<file path="src/rtl/hazard_pkg.sv">
// Shared types and defaults for the decode/execute hazard controller.
package hazard_pkg;

   localparam int NREGS  = 8;
   localparam int REG_W  = 3;
   localparam int CNT_W  = 2;
   localparam int PERF_W = 16;

   localparam logic [3:0] HALT_OPC = 4'b0000;

   typedef enum logic [1:0] {
      RUN    = 2'd0,
      DRAIN  = 2'd1,
      HALTED = 2'd2
   } state_t;

endpackage

</file>
<file path="src/rtl/sb_entry.sv">
// One scoreboard slot: counts in-flight writes to a single architectural register.
module sb_entry
   import hazard_pkg::*;
#(
   parameter int W = CNT_W
) (
   input  logic clk,
   input  logic rst,
   input  logic inc,
   input  logic ret,
   output logic busy,
   output logic full,
   output logic underflow,
   output logic next_zero
);

   logic [W-1:0] count;
   logic [W-1:0] count_nxt;

   assign busy      = (count != '0);
   assign full      = (count == '1);
   assign underflow = ret & ~busy;

   // A retire only counts when something is outstanding; issue+retire cancel.
   always_comb begin
      count_nxt = count;
      if (inc & ~(ret & busy))
         count_nxt = count + 1'b1;
      else if (~inc & ret & busy)
         count_nxt = count - 1'b1;
   end

   assign next_zero = (count_nxt == '0);

   always_ff @(posedge clk) begin
      if (!rst)
         count <= '0;
      else
         count <= count_nxt;
   end

endmodule

</file>
<file path="src/rtl/hazard_ctrl.sv">
// Scoreboard issue controller: RAW/WAW stalls, branch kill, halt drain and stall perf counter.
module hazard_ctrl
   import hazard_pkg::*;
#(
   parameter int NREGS  = hazard_pkg::NREGS,
   parameter int REG_W  = hazard_pkg::REG_W,
   parameter int CNT_W  = hazard_pkg::CNT_W,
   parameter int PERF_W = hazard_pkg::PERF_W
) (
   input  logic              clk,
   input  logic              rst,
   input  logic              dec_valid,
   input  logic [REG_W-1:0]  dec_rq,
   input  logic [REG_W-1:0]  dec_rs,
   input  logic              dec_use_rq,
   input  logic              dec_use_rs,
   input  logic              dec_wr_en,
   input  logic [REG_W-1:0]  dec_wr_reg,
   input  logic              dec_halt,
   input  logic              ex_br_taken,
   input  logic              wb_en,
   input  logic [REG_W-1:0]  wb_reg,
   output logic              issue,
   output logic              stall,
   output logic              kill,
   output logic              halted,
   output logic [NREGS-1:0]  busy_mask,
   output logic [PERF_W-1:0] stall_cnt,
   output logic              sb_err,
   output state_t            dbg_state
);

   state_t           state;
   state_t           state_nxt;
   logic [NREGS-1:0] full_mask;
   logic [NREGS-1:0] uf_mask;
   logic [NREGS-1:0] zero_mask;
   logic             wr_req;
   logic             hz;
   logic             ov;
   logic             run;

   // Halt never writes a register, whatever the write-enable field says.
   assign wr_req = dec_wr_en & ~dec_halt;

   for (genvar i = 0; i < NREGS; i++) begin : g_sb
      sb_entry #(.W(CNT_W)) u_entry (
         .clk       (clk),
         .rst       (rst),
         .inc       (issue & wr_req & (dec_wr_reg == REG_W'(i))),
         .ret       (wb_en & (wb_reg == REG_W'(i))),
         .busy      (busy_mask[i]),
         .full      (full_mask[i]),
         .underflow (uf_mask[i]),
         .next_zero (zero_mask[i])
      );
   end

   // Hazards look only at registered counts: no writeback bypass.
   assign hz  = (dec_use_rq & busy_mask[dec_rq]) | (dec_use_rs & busy_mask[dec_rs]);
   assign ov  = wr_req & full_mask[dec_wr_reg];
   assign run = (state == RUN);

   assign issue = run & dec_valid & ~ex_br_taken & ~hz & ~ov;
   assign stall = ~run | (dec_valid & ~ex_br_taken & (hz | ov));
   assign kill  = dec_valid & ~issue;

   always_ff @(posedge clk) begin
      if (!rst)
         state <= RUN;
      else
         state <= state_nxt;
   end

   always_comb begin
      state_nxt = state;
      case (state)
         RUN:     if (issue & dec_halt) state_nxt = DRAIN;
         DRAIN:   if (&zero_mask)       state_nxt = HALTED;
         HALTED:  state_nxt = HALTED;
         default: state_nxt = RUN;
      endcase
   end

   always_comb begin
      halted    = (state == HALTED);
      dbg_state = state;
   end

   always_ff @(posedge clk) begin
      if (!rst) begin
         stall_cnt <= '0;
         sb_err    <= 1'b0;
      end else begin
         if (stall && (stall_cnt != '1))
            stall_cnt <= stall_cnt + 1'b1;
         if (|uf_mask)
            sb_err <= 1'b1;
      end
   end

endmodule

</file>
<file path="config.mk">
export PLATFORM = asap7
export DESIGN_NAME = hazard_ctrl
export DESIGN_NICKNAME = d
export VERILOG_FILES = /design/src/rtl/hazard_pkg.sv /design/src/rtl/sb_entry.sv /design/src/rtl/hazard_ctrl.sv
export SDC_FILE = /design/constraint.sdc
export NUM_CORES = 1
export LEC_CHECK = 0
export BUFFER_PORTS_ARGS = -buffer_cell BUFx2_ASAP7_75t_R
export CAP_MARGIN = 15
export CORE_ASPECT_RATIO = 0.9
export CORE_MARGIN = 2
export CORE_UTILIZATION = 40
export CORNER = TC
export CTS_CLUSTER_DIAMETER = 25
export DETAILED_ROUTE_END_ITERATION = 6
export GPL_TIMING_DRIVEN = 0
export MAX_ROUTING_LAYER = M5
export SLEW_MARGIN = 20
export SYNTH_ARGS = -nofsm -noshare
export SYNTH_HDL_FRONTEND = slang
export SYNTH_SLANG_ARGS = --single-unit
export TNS_END_PERCENT = 30
</file>
<file path="constraint.sdc">
# times in ps, capacitances in fF
create_clock -name clk -period 510 [get_ports clk]
set_clock_uncertainty 15 [all_clocks]
set_input_delay 51 -clock clk [delete_from_list [all_inputs] [get_ports clk]]
set_output_delay 51 -clock clk [all_outputs]
set_load 2 [all_outputs]
</file>
Word-level counts from Yosys, hierarchy flattened. Index checks and enable logic that the tools add are counted. W data, S select, Z words.

Bits in registers: 35. Input port bits: 21. Output and inout port bits: 31. Word-level logic and storage cells: 208.

Add/subtract/negate cells: 17. Magnitude comparators: 3. Equal/unequal tests: 27. Mux-type cells: 25. Bitwise gates (word level): 102. Reduce and logical (&&, ||, !) cells: 23.

Operators by type and width (number): $and A1 B1 Y1 (69); $mux W2 (18); $not A1 Y1 (30); $eq A3 B3 Y1 const B (8); $eq A2 B2 Y1 const B (9); $logic_not A2 Y1 (9); $add A16 B1 Y16 const B (1); $add A2 B1 Y2 const B (8); $ne A16 B16 Y1 const B (1); $reduce_bool A2 Y1 (8); $sub A2 B1 Y2 const B (8); $eq A3 B2 Y1 const B (4); $lt A3 B4 Y1 const B (3); $bmux W1 S3 (3); $reduce_and A8 Y1 (1); $reduce_or A8 Y1 (1); $eq A3 B1 Y1 const B (2); $logic_not A3 Y1 (2); $pmux W2 S3 (1); $mux W1 (3); $or A1 B1 Y1 (3); $eq A2 B1 Y1 const B (1); $ne A2 B1 Y1 const B (1); $ne A2 B2 Y1 const B (1); 2 further kinds (2).

Longest topological paths before layout. Gate-level depths: netlist of the first run.

Depth after elaboration: 19. Depth in mapped cells: 14. Gate-level depth less buffers: 10.

Cells and area by module. From an unflattened synthesis of the first run, not the netlist that was laid out.

Cell total of the unflattened synthesis: 359. Area, all modules: 40.547 sq um.

By module, submodules not included: hazard_ctrl (times used 1, cells an instance 191, area each 21.535 sq um, seq. area each 5.540 sq um); sb_entry (times used 8, cells an instance 21, area each 2.377 sq um, seq. area each 0.583 sq um).

Worst setup path after synthesis of the first run. OpenSTA, ideal clock, no wires.

Path kind: register to register. From: register g_sb[3].u_entry.count[0]. To: register stall_cnt[12]. Library setup time: 20.1 ps. Data arrival time: 421.3 ps. Data required time: 474.9 ps. Path slack: 53.6 ps. Stages on the path, launching flop included: 15. Path buffers: 4. Clock period less this slack: 456.4 ps. Cells stage by stage: DFFHQNx1 BUFx6f AND4x1 OR3x1 OR4x1 AND4x2 BUFx6f AO21x1 AO32x1 BUFx6f OR4x1 BUFx6f OR5x1 NAND2x1 OA211x2.

Cells in the longest elaborated chain, start to end: 9. Elaborated cells between the ends (all ways): 16. Classes of those cells: eq/ne: 1; mux: 6; bitwise: 7; reduce/logical: 2.

Ends and longest elaborated chain: start, declared (RTL line sb_entry.sv:17) `logic [W-1:0] count;`; start signal, assigned (RTL line sb_entry.sv:39) `count <= count_nxt;`; $reduce_bool A2 Y1 (RTL line sb_entry.sv:20) `assign busy = (count != '0);`; $bmux W1 S3 (RTL line hazard_ctrl.sv:60) `assign hz = (dec_use_rq & busy_mask[dec_rq]) | (dec_use_rs & busy_mask[dec_rs]);`; $mux W1 (not written as such) (RTL line hazard_ctrl.sv:60); $and A1 B1 Y1 (RTL line hazard_ctrl.sv:60); $or A1 B1 Y1 (RTL line hazard_ctrl.sv:60); $or A1 B1 Y1 * (RTL line hazard_ctrl.sv:65) `assign stall = ~run | (dec_valid & ~ex_br_taken & (hz | ov));`; $and A1 B1 Y1 * (RTL line hazard_ctrl.sv:65); $or A1 B1 Y1 * (RTL line hazard_ctrl.sv:65); $logic_and A1 B1 Y1 * (RTL line hazard_ctrl.sv:95) `if (stall && (stall_cnt != '1))`; end signal, assigned (RTL line hazard_ctrl.sv:96) `stall_cnt <= stall_cnt + 1'b1;`; end, declared (RTL line hazard_ctrl.sv:28) `output logic [PERF_W-1:0] stall_cnt,`.

Mark *: on every way between the ends. The rest lies on a longest branch, timed or not. The select of a mux whose other input is x is not followed. A chain may end at the register's enable or synchronous reset.

Worst setup path after layout of the first run.
From: register g_sb[3].u_entry.count[1]. To: register stall_cnt[12].

The elaborated chain is that of the path after synthesis.

==> out/qor.yml, run 1 <==
max_slew_margin_pct: 75.5
fin_crit_sh_pct: 93.7
final_cell_mix: "BUFx2, INVx1, DFFHQNx1"
start_util_pct: 41.6
finalSetupViolCount: 0
fin_nets: 425
vias: 3177
drive_above_1_share_pct: 40.7
portBuffers: 48
rows: 34
syn-num-nets: 370
power.density_nw_per_um2: 3440
cts_hold_buffers: 0
antenna_cells: 0
fmax_mhz: 2090
total_power_uw: 159
fill_cells: 533
postCtsSetupBuffers: 0
root_buffer: "BUFx2"
final-seq-area_um2: 10.2
grt_util_all_layers_pct: 7.42
crit_fanout: 10
power.share.switching_pct: 31.4
worstSetupPathType: "reg -> reg"
pwr-share-clk_pct: 29.2
hold_viol: 0
synth_seq_area_share_pct: 25.5
p_int_uw: 109
coreArea_um2: 96.2
die_h_um: 13.5
synthesis.area_um2: 40.0
cp-start-kind: "flip-flop"
grt_max_degree: 14
totalWireLength_um: 930
yosys_warnings: 1
multi_input_area_um2: 25.2
max_cap_violations: 0
ys_ff_latch: 35
cts.sink_count: 35
synthesis.instances: 349
slew_viol_final: 0
cts_resized: 0
combPwrFrac_pct: 18.8
gp_congestion: 0.653
synth_area_leaders: "DFFHQNx1, AND2x2, XNOR2x2"
gr-total-overflow: 0
avgViaCountPerCell: 6.72
wl_per_cell_um: 1.97
hpwl_um: 750
drt-pass1-iter-count: 3
critical_path_arrival_ps: 507
cts.htree.levels: 2
fin_crit_ps: 478
syn2layout_area_growth_pct: 15.3
avgSynthCellArea_um2: 0.115
synth_top_area_cell: "DFFHQNx1"
hold_path_class: "in -> reg"
synth_cell_types: 36
sequentialPowerShare_pct: 52.0
grt_pass1_vias: 2897
fin_tns_setup_ps: 0
m3WireLength_um: 431
top_level_ports: 52
cts_inserted_buffers: 5
drtAntennaViolNets: 0
layout_commonest_cell: "BUFx2"
status: "finished, final reports clean"
static-leakage-power_nw: 48.0
grt_pass1_wl_um: 1430
wl_m4_um: 74
clk_pin_slew_worst_paths_ps: 41
fp.dieW_um: 14.5
die_area_um2: 196
m2_length_um: 370
clk_latency_ps: 56
synth_top_area_share_pct: 25.5
rsz0062_at_grt: "false"
dr.first_iter.drc_count: 90
cts_tree: "built"
drc: 0
max-vdd-ir-drop_mv: 1.00
cp-end-kind: "flip-flop"
tightest_slew_ps: 78.6
clockBufferDepth: 2
fin_util_pct: 48.0
p_sw_uw: 50.0
required_ps: 539
[state kept, by name, indices dropped and copies added (netlist names)]
| signal | count |
|---|---|
| g_sb.u_entry.count | 16 |
| stall_cnt | 16 |
| dbg_state | 2 |
| sb_err | 1 |
[power groups by stage]
stage	Sequential [mW]	Clock, mW	Combinational (mW)
2_1_floorplan	0.0864	0	0.0219
3_3_place_gp	0.0865	0	0.0299
3_5_place_dp	0.0865	0	0.0300
4_1_cts	0.0827	0.0470	0.0300
5_1_grt	0.0828	0.0500	0.0314
6_report	0.0827	0.0464	0.0299
[final timing paths]
kind,startpoint,to,slack [ps],cells after the start
worst min register to register,stall_cnt[15]$_SDFFE_PN0P_,stall_cnt[15]$_SDFFE_PN0P_,38,1
worst max-delay path,g_sb[3].u_entry.count[1]$_SDFF_PN0_,stall_cnt[12]$_SDFFE_PN0P_,32,13
worst min-delay path,rst,stall_cnt[15]$_SDFFE_PN0P_,11,3
worst max register to register,g_sb[3].u_entry.count[1]$_SDFF_PN0_,stall_cnt[12]$_SDFFE_PN0P_,32,13
[synthesized netlist by cell type]
library cell and n:
XOR2x2 5, XNOR2x2 16, OA22x2 1, INVx4 1
BUFx2 19, AND4x1 14, NAND2x1 24, OA211x2 6
DFFHQNx1 35, OR3x1 19, AOI21x1 2, AND4x2 2
BUFx6f 6, AND5x1 2, AO33x2 2, AO32x1 6
AO21x1 7, OA21x2 8, NOR2x1 16, AOI211x1 1
OR5x1 7, OAI22x1 1, INVx2 1, OR4x1 13
AND3x1 28, AO221x1 3, AO31x2 1, BUFx12f 1
OR2x2 7, XNOR2x1 1, INVx1 46, AND2x2 33
AOI22x1 2, OAI21x1 8, AO22x1 2, NOR3x1 3
[cell families (layout without fill, tap and decap cells)]
kind of cell | after synthesis | after routing | synth area share, %
simple gates | 168 | 168 | 39.0
compound gates | 50 | 50 | 14.9
buf+inv | 74 | 130 | 11.7
xor+xnor | 22 | 22 | 8.85
flops | 35 | 35 | 25.5
[worst max-delay path: stages (launching register included)]
cell	delay (ps)
DFFHQNx1	80
AND4x1	26
OR3x1	29
OR4x1	38
AND4x2	21
BUFx6f	20
AO21x1	24
AO32x1	34
BUFx6f	21
OR4x1	41
BUFx6f	23
OR5x1	49
NAND2x1	12
OA211x2	28
[routing by layer]
layer,global-route usage (%),up-vias,part of all wire [%]
M1,-,1303,-
M2,12.7,1642,40
M3,11.0,182,46
M4,1.58,50,8.0
M5,2.41,0,5.6
M6,-,0,0
M7,-,-,0
[stage by stage]
step	cell area [um^2]	instances	hold slack (ps)	setup WS, ps
after floorplan	40.0	349	36.9	53.6
after global placement	45.5	465	38.7	35.9
after detailed placement	45.5	465	38.5	36.2
after CTS	46.2	473	9.33	33.8
after global routing	46.2	473	7.82	20.0
final	46.2	473	11.0	32.3
[cell type report]
| cell class | instances | area share (%) |
|---|---|---|
| multi-input combinational | 240 | 54.5 |
| timing repair buffer | 48 | 7.58 |
| tap | 68 | 4.29 |
| buffer | 26 | 5.46 |
| clock buffer | 5 | 0.789 |
| inverter | 48 | 4.67 |
| sequential | 35 | 22.1 |
| clock inverter | 3 | 0.632 |
No activity file was read; power rests on OpenSTA's default activity.
==> run 2: changes to the inputs <==
--- a/config.mk
+++ b/config.mk
@@ -9,12 +9,13 @@
 export CAP_MARGIN = 15
 export CORE_ASPECT_RATIO = 0.9
 export CORE_MARGIN = 2
-export CORE_UTILIZATION = 40
+export CORE_UTILIZATION = 58
 export CORNER = TC
 export CTS_CLUSTER_DIAMETER = 25
 export DETAILED_ROUTE_END_ITERATION = 6
 export GPL_TIMING_DRIVEN = 0
 export MAX_ROUTING_LAYER = M5
+export PLACE_DENSITY = 0.83
 export SLEW_MARGIN = 20
 export SYNTH_ARGS = -nofsm -noshare
 export SYNTH_HDL_FRONTEND = slang
==> constraint.sdc (replaced) <==
# times in ps, capacitances in fF
create_clock -name clk -period 510 [get_ports clk]
set_clock_uncertainty 15 [all_clocks]
set_input_delay 25.5 -clock clk [delete_from_list [all_inputs] [get_ports clk]]
set_output_delay 25.5 -clock clk [all_outputs]
set_load 2 [all_outputs]
==> run 2 against run 1 <==
Effect of this change: sequential share of layout area increased by 0.056 points; first-iteration DRC count decreased by 18%; highest routed layer unchanged; flip-flop and latch count unchanged.
==> out/qor.yml, run 2 (synthesis results as in run 1) <==
cp-end-kind: "flip-flop"
worstSetupPathType: "reg -> reg"
totalWireLength_um: 901
top_level_ports: 52
m3WireLength_um: 431
worst_r2r_endpoint: "stall_cnt[12]$_SDFFE_PN0P_"
hold-path-endpoint: "stall_cnt[15]$_SDFFE_PN0P_"
rows: 28
cts.sink_count: 35
syn2layout_area_growth_pct: 15.0
fp.dieW_um: 12.8
whs_path_depth: 4
rr_worst_depth: 14
grt_pass1_vias: 3014
hold_path_class: "in -> reg"
fin_crit_ps: 481
total_power_uw: 164
grt_pass1_wl_um: 1410
grt_max_degree: 13
max_slew_margin_pct: 75.4
required_ps: 539
static-leakage-power_nw: 48.3
antenna_cells: 0
die_h_um: 11.9
fin_tns_setup_ps: 0
hpwl_um: 720
wl_m4_um: 83
finalSetupViolCount: 0
die_area_um2: 152
gr-total-overflow: 0
clk_pin_slew_worst_paths_ps: 39
clk_latency_ps: 56
drt-pass1-iter-count: 4
root_buffer: "BUFx2"
tightest_slew_ps: 78.7
postCtsSetupBuffers: 0
final_cell_mix: "BUFx2, INVx1, DFFHQNx1"
fill_cells: 391
fin_crit_sh_pct: 94.3
clockBufferDepth: 2
max_cap_violations: 0
portBuffers: 48
drc: 0
rsz0062_at_grt: "false"
cp-start-kind: "flip-flop"
power.density_nw_per_um2: 3570
cts.htree.levels: 2
drtAntennaViolNets: 0
grt_util_all_layers_pct: 9.28
r2r_slack_ps: 29
dr.first_iter.drc_count: 74
status: "finished, final reports clean"
vias: 3293
layout_commonest_cell: "BUFx2"
fin_nets: 427
hold_viol: 0
avgViaCountPerCell: 7.11
coreArea_um2: 65.7
cts_tree: "built"
max-vdd-ir-drop_mv: 1.20
fmax_mhz: 2080
crit_fanout: 10
critical_path_arrival_ps: 510
hp-start: "rst"
wl_per_cell_um: 1.95
start_util_pct: 60.9
gp_congestion: 0.633
m2_length_um: 343
reg2reg_from: "g_sb[3].u_entry.count[0]$_SDFF_PN0_"
slew_viol_final: 0
cts_inserted_buffers: 5
drive_above_1_share_pct: 41.0
[run 2: what timing repair did]
item / in CTS / in global routing
hold buffers: 2 / 0
endpoints found under the hold margin: 4 / 0
resized for setup: 0 / 0
[run 2: critical path, cell delays in order (launching register included)]
cell and delay, ps:
DFFHQNx1 60, BUFx6f 26, AND4x1 18, OR3x1 29, OR4x1 38, AND4x2 21
BUFx6f 20, AO21x1 24, AO32x1 36, BUFx6f 22, OR4x1 41, BUFx6f 23
OR5x1 50, NAND2x1 12, OA211x2 28
[run 2: through the flow]
stage                     std cells  setup slack (ps)  hold WS (ps)  util (%)  cell area [um^2]
after global routing            463              13.1          1.82      70.1              46.1
after detailed placement        453              36.8          40.0      68.7              45.2
final                           463              29.3          3.75      70.1              46.1
after floorplan                 349              53.6          21.8         -              40.0
after global placement          453              37.7          38.8      68.7              45.2
after CTS                       463              31.4          4.41      70.1              46.1
[run 2: routing by layer]
metal  track usage [%]  share of wire, %  vias to the layer above
M6                   -                 0                        0
M2                16.1                38                     1718
M7                   -                 0                        -
M5                2.41               4.7                        0
M1                   -                 -                     1307
M4                1.58               9.2                       43
M3                14.4                48                      225
[run 2: worst max path at each step]
stage                                   startpoint                         end  slack (ps)  cells after the start
6_report       g_sb[3].u_entry.count[0]$_SDFF_PN0_  stall_cnt[12]$_SDFFE_PN0P_          29                     14
5_1_grt        g_sb[3].u_entry.count[0]$_SDFF_PN0_  stall_cnt[12]$_SDFFE_PN0P_          13                     14
4_1_cts        g_sb[3].u_entry.count[0]$_SDFF_PN0_  stall_cnt[12]$_SDFFE_PN0P_          31                     14
3_5_place_dp   g_sb[3].u_entry.count[0]$_SDFF_PN0_  stall_cnt[12]$_SDFFE_PN0P_          37                     14
3_3_place_gp   g_sb[3].u_entry.count[1]$_SDFF_PN0_  stall_cnt[12]$_SDFFE_PN0P_          38                     13
2_1_floorplan  g_sb[3].u_entry.count[0]$_SDFF_PN0_  stall_cnt[12]$_SDFFE_PN0P_          54                     14
[run 2: area by class of cell]
class	instances	area (um^2)	share of cell area (%)
Tap cell	56	1.63	3.55
Clock inverter	2	0.175	0.380
Buffer	26	2.52	5.48
Multi-Input combinational cell	240	25.2	54.6
Timing Repair Buffer	50	3.65	7.91
Inverter	48	2.16	4.69
Clock buffer	6	0.569	1.23
Sequential cell	35	10.2	22.2
[run 2: power breakdown]
group	switching (mW)	leakage [nW]	internal, mW
clock	0.0313	0.853	0.0202
combinational	0.0161	39.7	0.0139
sequential	0.000889	7.67	0.0818
